[config.mk]
export PLATFORM = asap7
export DESIGN_NAME = ram_loader
export DESIGN_NICKNAME = d
export VERILOG_FILES = /design/src/rtl/ram_loader.sv
export SDC_FILE = /design/constraint.sdc
export NUM_CORES = 1
export LEC_CHECK = 0
export BUFFER_PORTS_ARGS = -buffer_cell BUFx3_ASAP7_75t_R
export CORE_UTILIZATION = 45
export CORNER = BC
export DETAILED_ROUTE_END_ITERATION = 12
export MAX_ROUTING_LAYER = M5
export PLACE_DENSITY = 0.66
export SKIP_LAST_GASP = 1
export SYNTH_ARGS = -nofsm -noshare
export SYNTH_HDL_FRONTEND = slang
export SYNTH_SLANG_ARGS = --single-unit
[constraint.sdc]
# times in ps, capacitances in fF
create_clock -name mclk -period 373 [get_ports mclk]
set_clock_uncertainty 10 [all_clocks]
set_input_delay 18.65 -clock mclk [delete_from_list [all_inputs] [get_ports mclk]]
set_output_delay 18.65 -clock mclk [all_outputs]
set_load 0.5 [all_outputs]
[src/rtl/ram_loader.sv]
// Stream-to-RAM program loader: parses SYNC/LEN/ADDR/data/CHECKSUM frames
// and owns the RAM write port while a frame is in progress.
module ram_loader #(
   parameter int               RAM_DEPTH = 16,
   parameter int               WIDTH     = 8,
   parameter logic [WIDTH-1:0] SYNC_BYTE = 8'hA5
) (
   input  logic                          mclk,
   input  logic                          i_reset,
   input  logic                          mclk_en,
   input  logic                          i_rx_valid,
   input  logic [WIDTH-1:0]              i_rx_data,
   output logic                          o_rx_ready,
   input  logic [$clog2(RAM_DEPTH)-1:0]  i_cpu_address,
   output logic [$clog2(RAM_DEPTH)-1:0]  o_ram_address,
   output logic                          o_ram_load_enable,
   output logic [WIDTH-1:0]              o_ram_load_data,
   output logic                          o_prog_active,
   output logic                          o_done,
   output logic                          o_error
);

   localparam int ADDR_WIDTH = $clog2(RAM_DEPTH);
   localparam logic [WIDTH-1:0] DEPTH_W = WIDTH'(RAM_DEPTH);
   localparam logic [ADDR_WIDTH-1:0] LAST_A = ADDR_WIDTH'(RAM_DEPTH - 1);

   typedef enum logic [2:0] {
      S_IDLE, S_LEN, S_ADDR, S_DATA, S_WRITE, S_CHECK
   } state_t;

   state_t                state_q;
   logic [WIDTH-1:0]      cnt_q;
   logic [WIDTH-1:0]      sum_q;
   logic [WIDTH-1:0]      data_q;
   logic [ADDR_WIDTH-1:0] addr_q;
   logic                  active_q;
   logic                  done_q;
   logic                  err_q;

   logic                  accept;
   logic                  len_bad;
   logic                  addr_bad;
   logic [WIDTH-1:0]      sum_d;
   logic [ADDR_WIDTH-1:0] addr_d;

   assign o_rx_ready = (state_q != S_WRITE);
   assign accept     = mclk_en & i_rx_valid & o_rx_ready;
   assign sum_d      = sum_q + i_rx_data;
   assign addr_d     = (addr_q == LAST_A) ? '0 : addr_q + 1'b1;
   assign len_bad    = (i_rx_data == '0) || (i_rx_data > DEPTH_W);
   assign addr_bad   = (i_rx_data >> ADDR_WIDTH) != '0;

   // Write strobe is dropped immediately on reset or a disabled cycle.
   assign o_ram_load_enable = (state_q == S_WRITE) & active_q
                              & mclk_en & ~i_reset;
   assign o_ram_address     = active_q ? addr_q : i_cpu_address;
   assign o_ram_load_data   = data_q;
   assign o_prog_active     = active_q;
   assign o_done            = done_q;
   assign o_error           = err_q;

   always_ff @(posedge mclk) begin
      if (i_reset) begin
         state_q  <= S_IDLE;
         cnt_q    <= '0;
         sum_q    <= '0;
         data_q   <= '0;
         addr_q   <= '0;
         active_q <= 1'b0;
         done_q   <= 1'b0;
         err_q    <= 1'b0;
      end else if (mclk_en) begin
         case (state_q)
            S_IDLE: begin
               if (accept && i_rx_data == SYNC_BYTE) begin
                  state_q  <= S_LEN;
                  active_q <= 1'b1;
                  done_q   <= 1'b0;
                  err_q    <= 1'b0;
                  sum_q    <= '0;
               end
            end
            S_LEN: begin
               if (accept) begin
                  if (len_bad) begin
                     err_q    <= 1'b1;
                     active_q <= 1'b0;
                     state_q  <= S_IDLE;
                  end else begin
                     cnt_q   <= i_rx_data;
                     state_q <= S_ADDR;
                  end
               end
            end
            S_ADDR: begin
               if (accept) begin
                  if (addr_bad) begin
                     err_q    <= 1'b1;
                     active_q <= 1'b0;
                     state_q  <= S_IDLE;
                  end else begin
                     addr_q  <= i_rx_data[ADDR_WIDTH-1:0];
                     state_q <= S_DATA;
                  end
               end
            end
            S_DATA: begin
               if (accept) begin
                  data_q  <= i_rx_data;
                  sum_q   <= sum_d;
                  state_q <= S_WRITE;
               end
            end
            S_WRITE: begin
               addr_q  <= addr_d;
               cnt_q   <= cnt_q - 1'b1;
               state_q <= (cnt_q == WIDTH'(1)) ? S_CHECK : S_DATA;
            end
            S_CHECK: begin
               if (accept) begin
                  done_q   <= (i_rx_data == sum_q);
                  err_q    <= (i_rx_data != sum_q);
                  active_q <= 1'b0;
                  state_q  <= S_IDLE;
               end
            end
            default: state_q <= S_IDLE;
         endcase
      end
   end

endmodule

; Word-level counts from Yosys, hierarchy flattened
; Index checks and enable logic that the tools add are counted.
[totals]
reg_bits = 34
latch_bits = 0
mem_bits_rw = 0
rom_bits = 0
inputBits = 16
output_inout_bits = 17
elab_cells = 91
n_memories = 0
[classes]
add_sub_neg = 3
n_mul = 0
div_mod_pow = 0
n_lt_le_gt_ge = 1
n_eq_ne = 20
shift = 0
mux = 36
bitwise_logic = 6
n_reduce_logical = 17
[op_table]
columns = cell, n
row1 = $mux W8, 4
row2 = $pmux W8 S2, 2
row3 = $mux W3, 6
row4 = $ne A2 B2 Y1 const B, 9
row5 = $pmux W3 S6, 1
row6 = $mux W4, 4
row7 = $reduce_and A4 Y1, 4
row8 = $mux W1, 13
row9 = $add A8 B8 Y8, 1
row10 = $eq A8 B1 Y1 const B, 1
row11 = $eq A8 B8 Y1, 1
row12 = $eq A8 B8 Y1 const B, 1
row13 = $gt A8 B5 Y1 const B, 1
row14 = $logic_not A8 Y1, 1
row15 = $ne A8 B8 Y1, 1
row16 = $pmux W1 S4, 2
row17 = $pmux W4 S2, 1
row18 = $reduce_and A8 Y1, 1
row19 = $reduce_bool A2 Y1, 4
row20 = $reduce_bool A8 Y1, 1
row21 = $sub A8 B1 Y8 const B, 1
row22 = $eq A3 B2 Y1 const B, 2
row23 = $eq A3 B3 Y1 const B, 2
row24 = $reduce_and A6 Y1, 1
row25 = other kinds (13), 18

; Depth between registers and ports, before layout
; Gate-level depths: netlist (run 1).
[depth]
depth_word = 5
depth_mapped = 11
mapped_depth_nobuf = 10

; Worst setup path before layout (run 1)
; OpenSTA, ideal clock, no wires.
[synth_path]
path_type = reg2reg
start = reg sum_q[0]
end = reg sum_q[6]
setup_time_ps = 15.1
arrival_time_ps = 214.3
required_time_ps = 347.9
setup_slack_ps = 133.5
stages_incl_launch_ff = 10
path_buffers = 0
cell_sequence = DFFHQNx1 > NOR2x1 > FAx1 > INVx1 > MAJx2 > AO221x1 > NAND3x1 > XNOR2x2 > AND3x1 > OA31x2
[synth_via]
elab_chain_cells = 3
[synth_lines]
columns = item, line_no
row1 = start: declaration, 33  ; logic [WIDTH-1:0] sum_q;
row2 = start signal: assignment, 110  ; sum_q <= sum_d;
row3 = $add A8 B8 Y8, 48  ; assign sum_d = sum_q + i_rx_data;
row4 = $mux W8, 108  ; if (accept) begin
row5 = $pmux W8 S2, 73  ; case (state_q)
; Every way passes these cells. The select of a mux whose other input is x is not followed.
; A chain may end at the register's enable or synchronous reset.

; Worst setup path in the final report (run 1)
[layout_path]
start = reg state_q[2]
end = reg sum_q[5]
[layout_via]
elab_chain_cells = 5
[layout_lines]
columns = item, line_no
row1 = start: declaration, 31  ; state_t state_q;
row2 = start signal: assignment, 117  ; state_q <= (cnt_q == WIDTH'(1)) ? S_CHECK : S_DATA;
row3 = $ne A3 B3 Y1, 46  ; assign o_rx_ready = (state_q != S_WRITE);
row4 = $and A1 B1 Y1, 47  ; assign accept = mclk_en & i_rx_valid & o_rx_ready;
row5 = $logic_and A1 B1 Y1, 75  ; if (accept && i_rx_data == SYNC_BYTE) begin
row6 = $ne A2 B2 Y1 (no line), -
row7 = $reduce_and A4 Y1 (no line), -
; Several ways; a longest one is shown, not always the timed one.

==> results summary, run 1 <==
The flow ran to the end, and the final reports show no timing, DRC or antenna violations. The final hold slack is roughly 2.8 ps. The largest total area in the synthesized netlist belongs to DFFHQNx1. The initial cell density of the core came out at a little under half.

The first-pass GRT wire length came out at between 1000 and 1500 um. The final setup TNS is 0 ps. The share of the synthesized area in the top cell type is a little over a quarter. The post-CTS resize count is 0. The congestion estimate from routability-driven global placement came to 0.650. In this run the power spent charging and discharging nets is around 100 uW. The transition time at the pin with the least slew margin is 101 ps.

The count of buffers added on input and output ports is 32. The async set-or-reset flop fraction in the synthesized netlist is 0%. Among all flip-flop cells after synthesis, the most frequent one is DFFHQNx1. At the worst endpoint, the required time is a little over 400 ps. The share of the clock period used by the worst path after layout is between 70% and 80%. The count of yosys warnings during synthesis came out at 1.

The clock tree synthesis step divided the H-tree into 2 levels. The mean instance size in the synthesized netlist is 0.118 um2. The floorplan step set the die width to approximately 11 um. The clock latency reported for the late side of the worst-skew pair came out at around 40 ps.

For this run, the total global-route usage over all layers was measured as between 10% and 20%. The maximum clock frequency came out at 3.37 GHz. The clock share of power is 35.7%.

Including well taps, the total number of placed cells is 398. The first detailed-routing pass took 4 iterations. The number of pins exceeding their max-slew limit in the final report came out at 0. The root buffer cell is BUFx2.

The register clock-pin slew on the reported worst setup and hold paths came out at roughly 27 ps. The clock period minus final worst setup slack came out at 297 ps. The worst setup path is launched from a flip-flop. The maximum number of pins on one net before global-route repair came out at 22.

The worst setup path is captured at a flip-flop. The total clock buffers created by CTS came out at 5. The max-cap violation count came out at 0. The finished layout holds roughly 420 standard cells, fillers aside. The average wire per cell in the routed design is about 1.9 um. The number of placed I/O pins came out at 33. The share of post-route cells with drive strength above 1 is between 30% and 40%.

The maximum vdd ir drop came out at about 2.6 mV. TritonCTS built the clock tree. The smallest setup slack after layout is between 70 and 80 ps. The via count is between 2000 and 3000. The completed layout was analyzed and its total power is approximately 370 uW.

The combinational share of power is a little under a quarter. The post-synthesis sequential area ratio is 26.3%. The count of endpoints failing hold in the final timing report is 0. The proportion of total power due to net switching came out at about 28%. The HPWL after detailed placement is about 570 um. The critical path is of the reg2reg type. Setup repair after global routing left no endpoint under its margin. In this run the worst path has a maximum fanout of 18. The number of distinct library cell variants in the gate-level netlist after synthesis came out at 38. The die area is 125 um2. The number of vias per cell after detailed routing came out at between 6 and 7. The row count is 33. In this run the remaining antenna-violating nets after routing total 0. The final number of setup-violating endpoints came out at 0. The post-layout net count came out at 366. Sequential cells account for between 40 and 50% of the total power. The number of synthesized register bits came out at 34. The most common library cell in the layout ignoring fill and taps is INVx1. The total internal power came out at 264 uW. The area added between synthesis and finish came out at 12.8%. The cell area after synthesis came out at about 38 um2.

The violation count after the first detailed-route iteration is between 60 and 70. Sorting the synthesized cells by area gives the leading types as DFFHQNx1 26%, AO21x1 7.2%, XNOR2x2 5.9%, OA211x2 5.9%, NAND2x1 5.3%. The leakage power summed over all cells is slightly below 30 nW.

The data arrival time at the worst-slack endpoint is around 330 ps. The power density over the cells came out at around 8600 nW/um2. The maximum root-to-sink buffer count is 2.

Headroom to the max-slew limit came out at just under 70%. In the layout the commonest cells are 39 x INVx1, 34 x DFFHQNx1, 32 x BUFx3, 31 x AO21x1, 23 x NAND2x1. The repair_antennas step left the layout with diodes totalling 0.

Prior to clock tree synthesis, the placed netlist has a worst setup slack of around 77 ps. The area of the core is approximately 80 um2. After detailed routing, the number of remaining DRC violations is 0. The number of clock sinks came out at 34.

The number of global-route vias before repair is between 2000 and 3000. The total overflow left after global routing is 0. The min-delay analysis places its worst path in the category in2reg.

The synthesized netlist cell count came out at 320. The die span in y is roughly 11 um. Synthesis produced a netlist with a net count of about 340. The total routed wirelength came out at ~780 um.
kinds of logic (layout without fill, tap and decap cells):
family                   count (synthesis)  after routing  synth area share, %
AND/OR/NAND/NOR                        111            111                 28.6
AO/OA/AOI/OAI                           91             91                 26.6
buffers and inverters                   63             93                 9.96
flip-flops                              34             34                 26.3
XOR/XNOR                                15             15                 6.37
adder cells (fa/ha/maj)                  6              6                 2.28
cell type report:
cell class,instances,area [um2]
Tap cell,66,1.92
Sequential cell,34,9.91
Multi-Input combinational cell,223,24.1
Clock buffer,8,1.15
Fill cell,447,38.7
Timing Repair Buffer,42,3.53
Inverter,43,2.00
flip-flops by register name, indices dropped and copies added (netlist names):
name	count
addr_q	4
o_done	1
o_prog_active	1
sum_q	8
cnt_q	8
state_q	3
o_error	1
o_ram_load_data	8
power groups by stage:
| stage | Combinational, mW | Clock, mW | Sequential (mW) |
|---|---|---|---|
| 2_1_floorplan | 0.0773 | 0 | 0.151 |
| 3_3_place_gp | 0.0850 | 0 | 0.154 |
| 3_5_place_dp | 0.0852 | 0 | 0.154 |
| 4_1_cts | 0.0875 | 0.132 | 0.149 |
| 5_1_grt | 0.0912 | 0.137 | 0.149 |
| 6_report | 0.0876 | 0.131 | 0.149 |
cells in the mapped netlist (2+ instances only):
master    count
AO22x1        4
AND2x4        3
XNOR2x2      14
OAI21x1       7
OR4x1         7
OR3x1        10
OR5x1         2
NOR3x1        3
OR2x2        15
OA21x2        9
BUFx6f        3
DFFHQNx1     34
INVx1        39
NOR2x1       10
AND4x1        6
MAJx2         5
NAND3x1       3
AOI211x1      2
INVx4         2
AND2x2       15
AND3x1       12
AOI21x1      10
BUFx3         3
AO221x1       3
INVx2         2
NAND2x1      23
BUFx2        13
OA211x2      19
AO32x1        3
AO21x1       31
through the flow:
step | utilization (%) | instance area (um2)
floorplan | - | 37.8
global placement | 50.1 | 40.7
detailed placement | 50.1 | 40.7
CTS | 52.4 | 42.6
global route | 52.4 | 42.6
finish | 52.4 | 42.6
final timing paths:
path                           start               endpoint  slack, ps  cells after the start
max          state_q[2]$_SDFFE_PP0P_  sum_q[5]$_SDFFE_PP0P_         76                      8
min                          i_reset  cnt_q[5]$_SDFFE_PP0P_          3                      3
max reg2reg  state_q[2]$_SDFFE_PP0P_  sum_q[5]$_SDFFE_PP0P_         76                      8
min reg2reg    cnt_q[0]$_SDFFE_PP0P_  cnt_q[0]$_SDFFE_PP0P_         36                      1
routing by layer:
metal / wire length, um / GRT usage [%]
M7: 0 / -
M6: 0 / -
M5: 23 / 2.33
M4: 68 / 2.14
M3: 361 / 14.8
M2: 328 / 19.5
worst max-delay path: stages, from the launching register on:
cell	delay [ps]
DFFHQNx1	70
INVx1	36
AND2x4	32
INVx4	18
AND2x4	17
AO21x1	15
AND4x1	49
NOR3x1	23
OR3x2	26
what timing repair did:
item | in CTS | in global routing
hold buffers | 10 | 0
hold endpoints to repair | 20 | 0
setup buffers | 0 | 0
(Power assumes the default switching activity.)
==> run 2, diff against run 1 <==
clock period = 280 ps   (was 373 ps; I/O delays follow)
==> results summary, run 2 (synthesis results as in run 1) <==
Data on the critical path is required at its endpoint by ~310 ps. In the routed design, unresolved DRC markers number 0. The placer's final routability congestion estimate is about 0.65. Summed over all nets, wire length on M4 after detailed routing comes to 63 um. The deepest level of the CTS H-tree came out at 2. The number of global-route vias before repair is between 2000 and 3000. The violation count after the first detailed-route iteration came out at 60.

Leaving out fill and tap cells, the most frequent cell in the layout is INVx1. The detailed placement HPWL is between 500 and 600 um. The maximum vdd ir drop came out at 2.39 mV. The wire length on M3 came out at around 370 um. The die area is ~120 um2. The final setup TNS is 0 ps.

The clock tree from TritonCTS is done. The area added between synthesis and finish came out at 12.9%. The data arrival time at the worst-slack endpoint came out at approximately 280 ps. The number of diodes added for antenna fixing came out at 0. The run finished with clean final reports. For this design, the sink count on the clock tree is 34. Counting the fill cells in the layout gives 455. The count of TritonRoute iterations in the first routing pass is 3.

The register clock-pin slew on the reported worst setup and hold paths came out at approximately 25 ps. The post-layout net count is around 370. The number of placed I/O pins is 33. The maximum number of pins on one net before global-route repair came out at 22.

The area of the core came out at around 81 um2. The largest fanout of any net on the critical path is 18. The busiest layer in global routing is M2.

Buffers inserted during clock tree synthesis total 5. The overall die width came out at roughly 11 um. At the pin with the least slew margin, the transition time is roughly 97 ps. The max-cap violation count came out at 0. The count of endpoints failing hold in the final timing report is 0. The root buffer cell is BUFx2. Cells with a size suffix above 1 make up approximately two fifths of the layout. For this run, global-route usage on M2 was measured as 19.5%. The global routing M4 resource utilization came out at under 10%.

In this run the vertical extent of the chip is around 11 um. The critical setup path kind is reg2reg. The row count is 33. Setup repair after global routing left no endpoint under its margin. The clock period minus final worst setup slack came out at 253 ps. The final number of setup-violating endpoints came out at 0. The power density over the cells came out at between 10000 and 15000 nW/um2. The clock latency reported for the late side of the worst-skew pair is around 38 ps.

After detailed routing, the wire length on M2 is about 320 um. Once detail routing completed, the nets flagged for antenna violations numbered 0. The first global-routing pass estimated ~1300 um of wire. STA classifies the critical path endpoint as a flip-flop. The global-route usage over all layers is 10.3%. Dividing the detail-routed wire length by the instance count gives ~1.8 um.

The total routed wirelength is about 800 um. The maximum root-to-sink buffer count came out at 2. The path class of the tightest hold or removal check is in2reg. The headroom to the max-slew limit came out at between 60% and 70%.

The via count is slightly below 3000. The post-CTS resize count came out at 0. The initial utilization of the core area, before any placement, comes to a little under half.

The number of pins exceeding their max-slew limit in the final report came to 0. The total of buffers placed on input and output ports is 32. For this design the static power due to leakage is 29.3 nW. The maximum clock frequency is 3.96 GHz.

The number of vias per cell after detailed routing is ~6.9. In the finished design, the share of the clock period the worst path needs comes to around 90%. The total congestion overflow is 0. The M3 global-route usage came out at around 15%. Leaving out fill and tap cells, the most frequent cells in the layout are 39 x INVx1, 35 x BUFx3, 34 x DFFHQNx1, 31 x AO21x1, 23 x NAND2x1. The final hold slack is roughly 1.8 ps. The sort of element at the start of the critical path is a flip-flop.
[run 2: cell types whose count changed in the layout (fill, tap and decap cells not counted)]
cell | previous run | this run
BUFx3 | 32 | 35
BUFx24 | 1 | 0
BUFx2 | 15 | 18
[run 2: path summary, 6_finish.rpt]
path	startpoint	end	slack, ps	depth (start not counted)
max	state_q[2]$_SDFFE_PP0P_	sum_q[5]$_SDFFE_PP0P_	27	8
min	i_rx_data[3]	o_ram_load_data[3]$_SDFFE_PP0P_	2	3
max reg2reg	state_q[2]$_SDFFE_PP0P_	sum_q[5]$_SDFFE_PP0P_	27	8
min reg2reg	cnt_q[0]$_SDFFE_PP0P_	cnt_q[0]$_SDFFE_PP0P_	38	1
[run 2: area by class of cell]
cell class	instances	area [um2]	share of cell area, %
inverter	43	2.00	4.68
clock buffer	8	0.787	1.85
timing repair buffer	47	3.94	9.23
sequential	34	9.91	23.2
multi-input combinational	223	24.1	56.5
tap	66	1.92	4.51
[run 2: worst max-delay path, cell delays in order, from the launching register on]
cell and delay [ps]:
DFFHQNx1 42, INVx1 21, AND2x4 29, INVx4 18, AND2x4 17, AO21x1 14, AND4x1 49, NOR3x1 22
OR3x2 26
[run 2: through the flow]
step	total power, mW	setup WS [ps]	utilization (%)	area (um2)	instances
detailed placement	0.321	25.5	50.4	41.0	401
global route	0.457	19.5	52.4	42.6	421
CTS	0.446	29.3	52.4	42.6	421
finish	0.444	27.2	52.4	42.6	421
floorplan	0.304	40.5	-	37.8	320
global placement	0.321	28.9	50.4	41.0	401
[run 2: metal layers]
metal	part of all wire, %	vias up
M6	0	0
M3	48	134
M5	3.0	0
M2	41	1588
M1	-	1164
M4	8.1	27
M7	0	-
[run 2: power breakdown]
group	internal, mW	leakage, nW	switching [mW]
registers	0.190	5.60	0.00413
logic	0.0590	23.1	0.0642
clock network	0.0612	0.576	0.0649
total	0.310	29.3	0.133
[run 2: timing repair]
item	in CTS	in global routing
hold buffers	12	0
hold endpoints to repair	20	0
setup buffers	0	0
==> run 3, diff against run 2 <==
CTS_CLUSTER_SIZE = 24   (was not set)
REMOVE_ABC_BUFFERS = 1   (was not set)
==> results summary, run 3 (synthesis results as in run 1) <==
The run finished with clean final reports. Measured along the y axis, the die boundary spans 11.2 um. The share of post-route cells with drive strength above 1 is 40.7%. After detailed routing, the average wire length per cell comes to around 1.9 um. The headroom to the max-slew limit is between 60% and 70%. Across the VDD grid, the largest voltage drop is 2.23 mV. The deepest level of the CTS H-tree is 2. The register clock-pin slew on the reported worst setup and hold paths came out at roughly 24 ps. The worst setup path is captured at a flip-flop. The total of buffers placed on input and output ports came out at 32. The largest fanout of any net on the critical path came out at 14.

The overall power of the completed layout is around 450 uW. The storage element area came out at 9.91 um2. The global-route usage over all layers came out at 10.4%. The number of global-route vias before repair came to 2659.

The clock latency reported for the late side of the worst-skew pair is about 38 ps. The library cells used most frequently in the layout, excluding fill and tap cells, are 39 x INVx1, 36 x BUFx3, 34 x DFFHQNx1, 31 x AO21x1, 23 x NAND2x1. The placed instance area is around 41 um2. The clock period minus final worst setup slack came out at 247 ps. The area added between synthesis and finish came out at 13.2%. The worst setup path is launched from a flip-flop. Setup violations remaining at the end of the flow were counted as 0.

The final standard cell count with taps included and fillers excluded is 422. The root buffer cell is BUFx2. The total congestion overflow came out at 0. Data on the critical path arrives at its endpoint at approximately 280 ps. The worst hold-check path type is in2reg. The max-cap violation count is 0.

Setup repair after global routing left no endpoint under its margin. The post-route cell area is between 40 and 50 um2. The violation count after the first detailed-route iteration came out at just under 70. The number of diodes added for antenna fixing is 0. The total routed wirelength came out at ~800 um.

After filler insertion, the fill cell instance count of the layout stands at around 490. The critical path is of the reg2reg type. In the finished design, the share of the clock period the worst path needs comes to 88.1%. The initial cell density of the core is roughly 46%. The floorplan has 33 rows.

TritonCTS created 5 clock buffers. TritonCTS built the clock tree. The post-CTS resize count is 0. The final setup TNS came out at 0 ps. The area of the core is just over 80 um2. Counting every sink on the clock net gives 34.

The DRC violations left is 0. The detailed placement HPWL is roughly 570 um. The number of pins exceeding their max-slew limit in the final report is 0.

The die covers between 100 and 150 um2. For this run, the share of the core covered by cells in the final layout is a little over half. The post-layout net count came out at between 300 and 400. The transition time at the pin with the least slew margin is roughly 100 ps. The critical path data required time came out at between 300 and 400 ps. The most common library cell in the layout ignoring fill and taps is INVx1. The placer's final routability congestion estimate is 0.589. Entering global routing, the biggest net connects 22 pins. In the routed layout, each cell is associated on average with a via count of about 7. The area of the multi-input gates came out at 24.1 um2. The number of antenna-violating nets in the routed design came out at 0. The power density over the cells came out at between 10000 and 15000 nW/um2.

The maximum clock frequency came out at between 4 and 5 GHz. The count of endpoints failing hold in the final timing report is 0. The post-CTS setup repair buffer count came out at 0. The leakage power summed over all cells came out at between 20 and 30 nW. The first-pass GRT wire length came out at approximately 1300 um.

The clock passes through at most 2 buffers. The count of TritonRoute iterations in the first routing pass is 3. The number of placed I/O pins came out at 33.

The via count is approximately 2900. The overall die width came out at 11.2 um. Once placement completed, the tool counted placed cells totaling 402. The number of hold buffers added after CTS was 11.
-- run 3: cell count changes in the layout (fill, tap and decap cells not counted), sizes merged --
cell and change:
BUF +1
-- run 3: layout make-up --
| cell class | count | area share (%) |
|---|---|---|
| repair buffers | 48 | 9.42 |
| well taps | 66 | 4.50 |
| flip-flops and latches | 34 | 23.2 |
| inverters | 43 | 4.67 |
| clock buffers | 8 | 1.84 |
| multi-input cells | 223 | 56.4 |
-- run 3: per-layer routing --
layer | track usage (%) | vias up | wire length (um) | part of all wire [%]
M7 | - | - | 0 | 0
M6 | - | 0 | 0 | 0
M5 | 2.19 | 0 | 20 | 2.5
M4 | 2.01 | 20 | 69 | 8.6
M3 | 15.6 | 158 | 380 | 48
M2 | 19.0 | 1596 | 330 | 41
M1 | - | 1166 | - | -
-- run 3: worst paths after layout --
check / cells past startpoint / slack (ps) / endpoint / startpoint
min reg2reg: 1 / 36 / cnt_q[0]$_SDFFE_PP0P_ / cnt_q[0]$_SDFFE_PP0P_
max reg2reg: 8 / 33 / sum_q[5]$_SDFFE_PP0P_ / state_q[0]$_SDFFE_PP0P_
min: 4 / 3 / cnt_q[0]$_SDFFE_PP0P_ / i_rx_data[0]
max: 8 / 33 / sum_q[5]$_SDFFE_PP0P_ / state_q[0]$_SDFFE_PP0P_
-- run 3: worst max-delay path, stage by stage, from the launching register on --
cell,delay (ps)
DFFHQNx1,53
AND2x4,26
AND2x4,22
INVx4,8
AND2x4,14
AO21x1,14
AND4x1,48
NOR3x1,22
OR3x2,26
-- run 3: per-stage QoR --
step / hold slack, ps / setup WS [ps]
finish: 3.28 / 33.4
global route: 1.77 / 27.0
CTS: 1.04 / 34.7
detailed placement: 30.7 / 32.1
global placement: 30.8 / 33.5
floorplan: -1.27 / 9.75
-- run 3: power by group --
part | internal [mW] | switching (mW)
clock network | 0.0612 | 0.0653
registers | 0.190 | 0.00455
logic | 0.0598 | 0.0644
total | 0.311 | 0.134
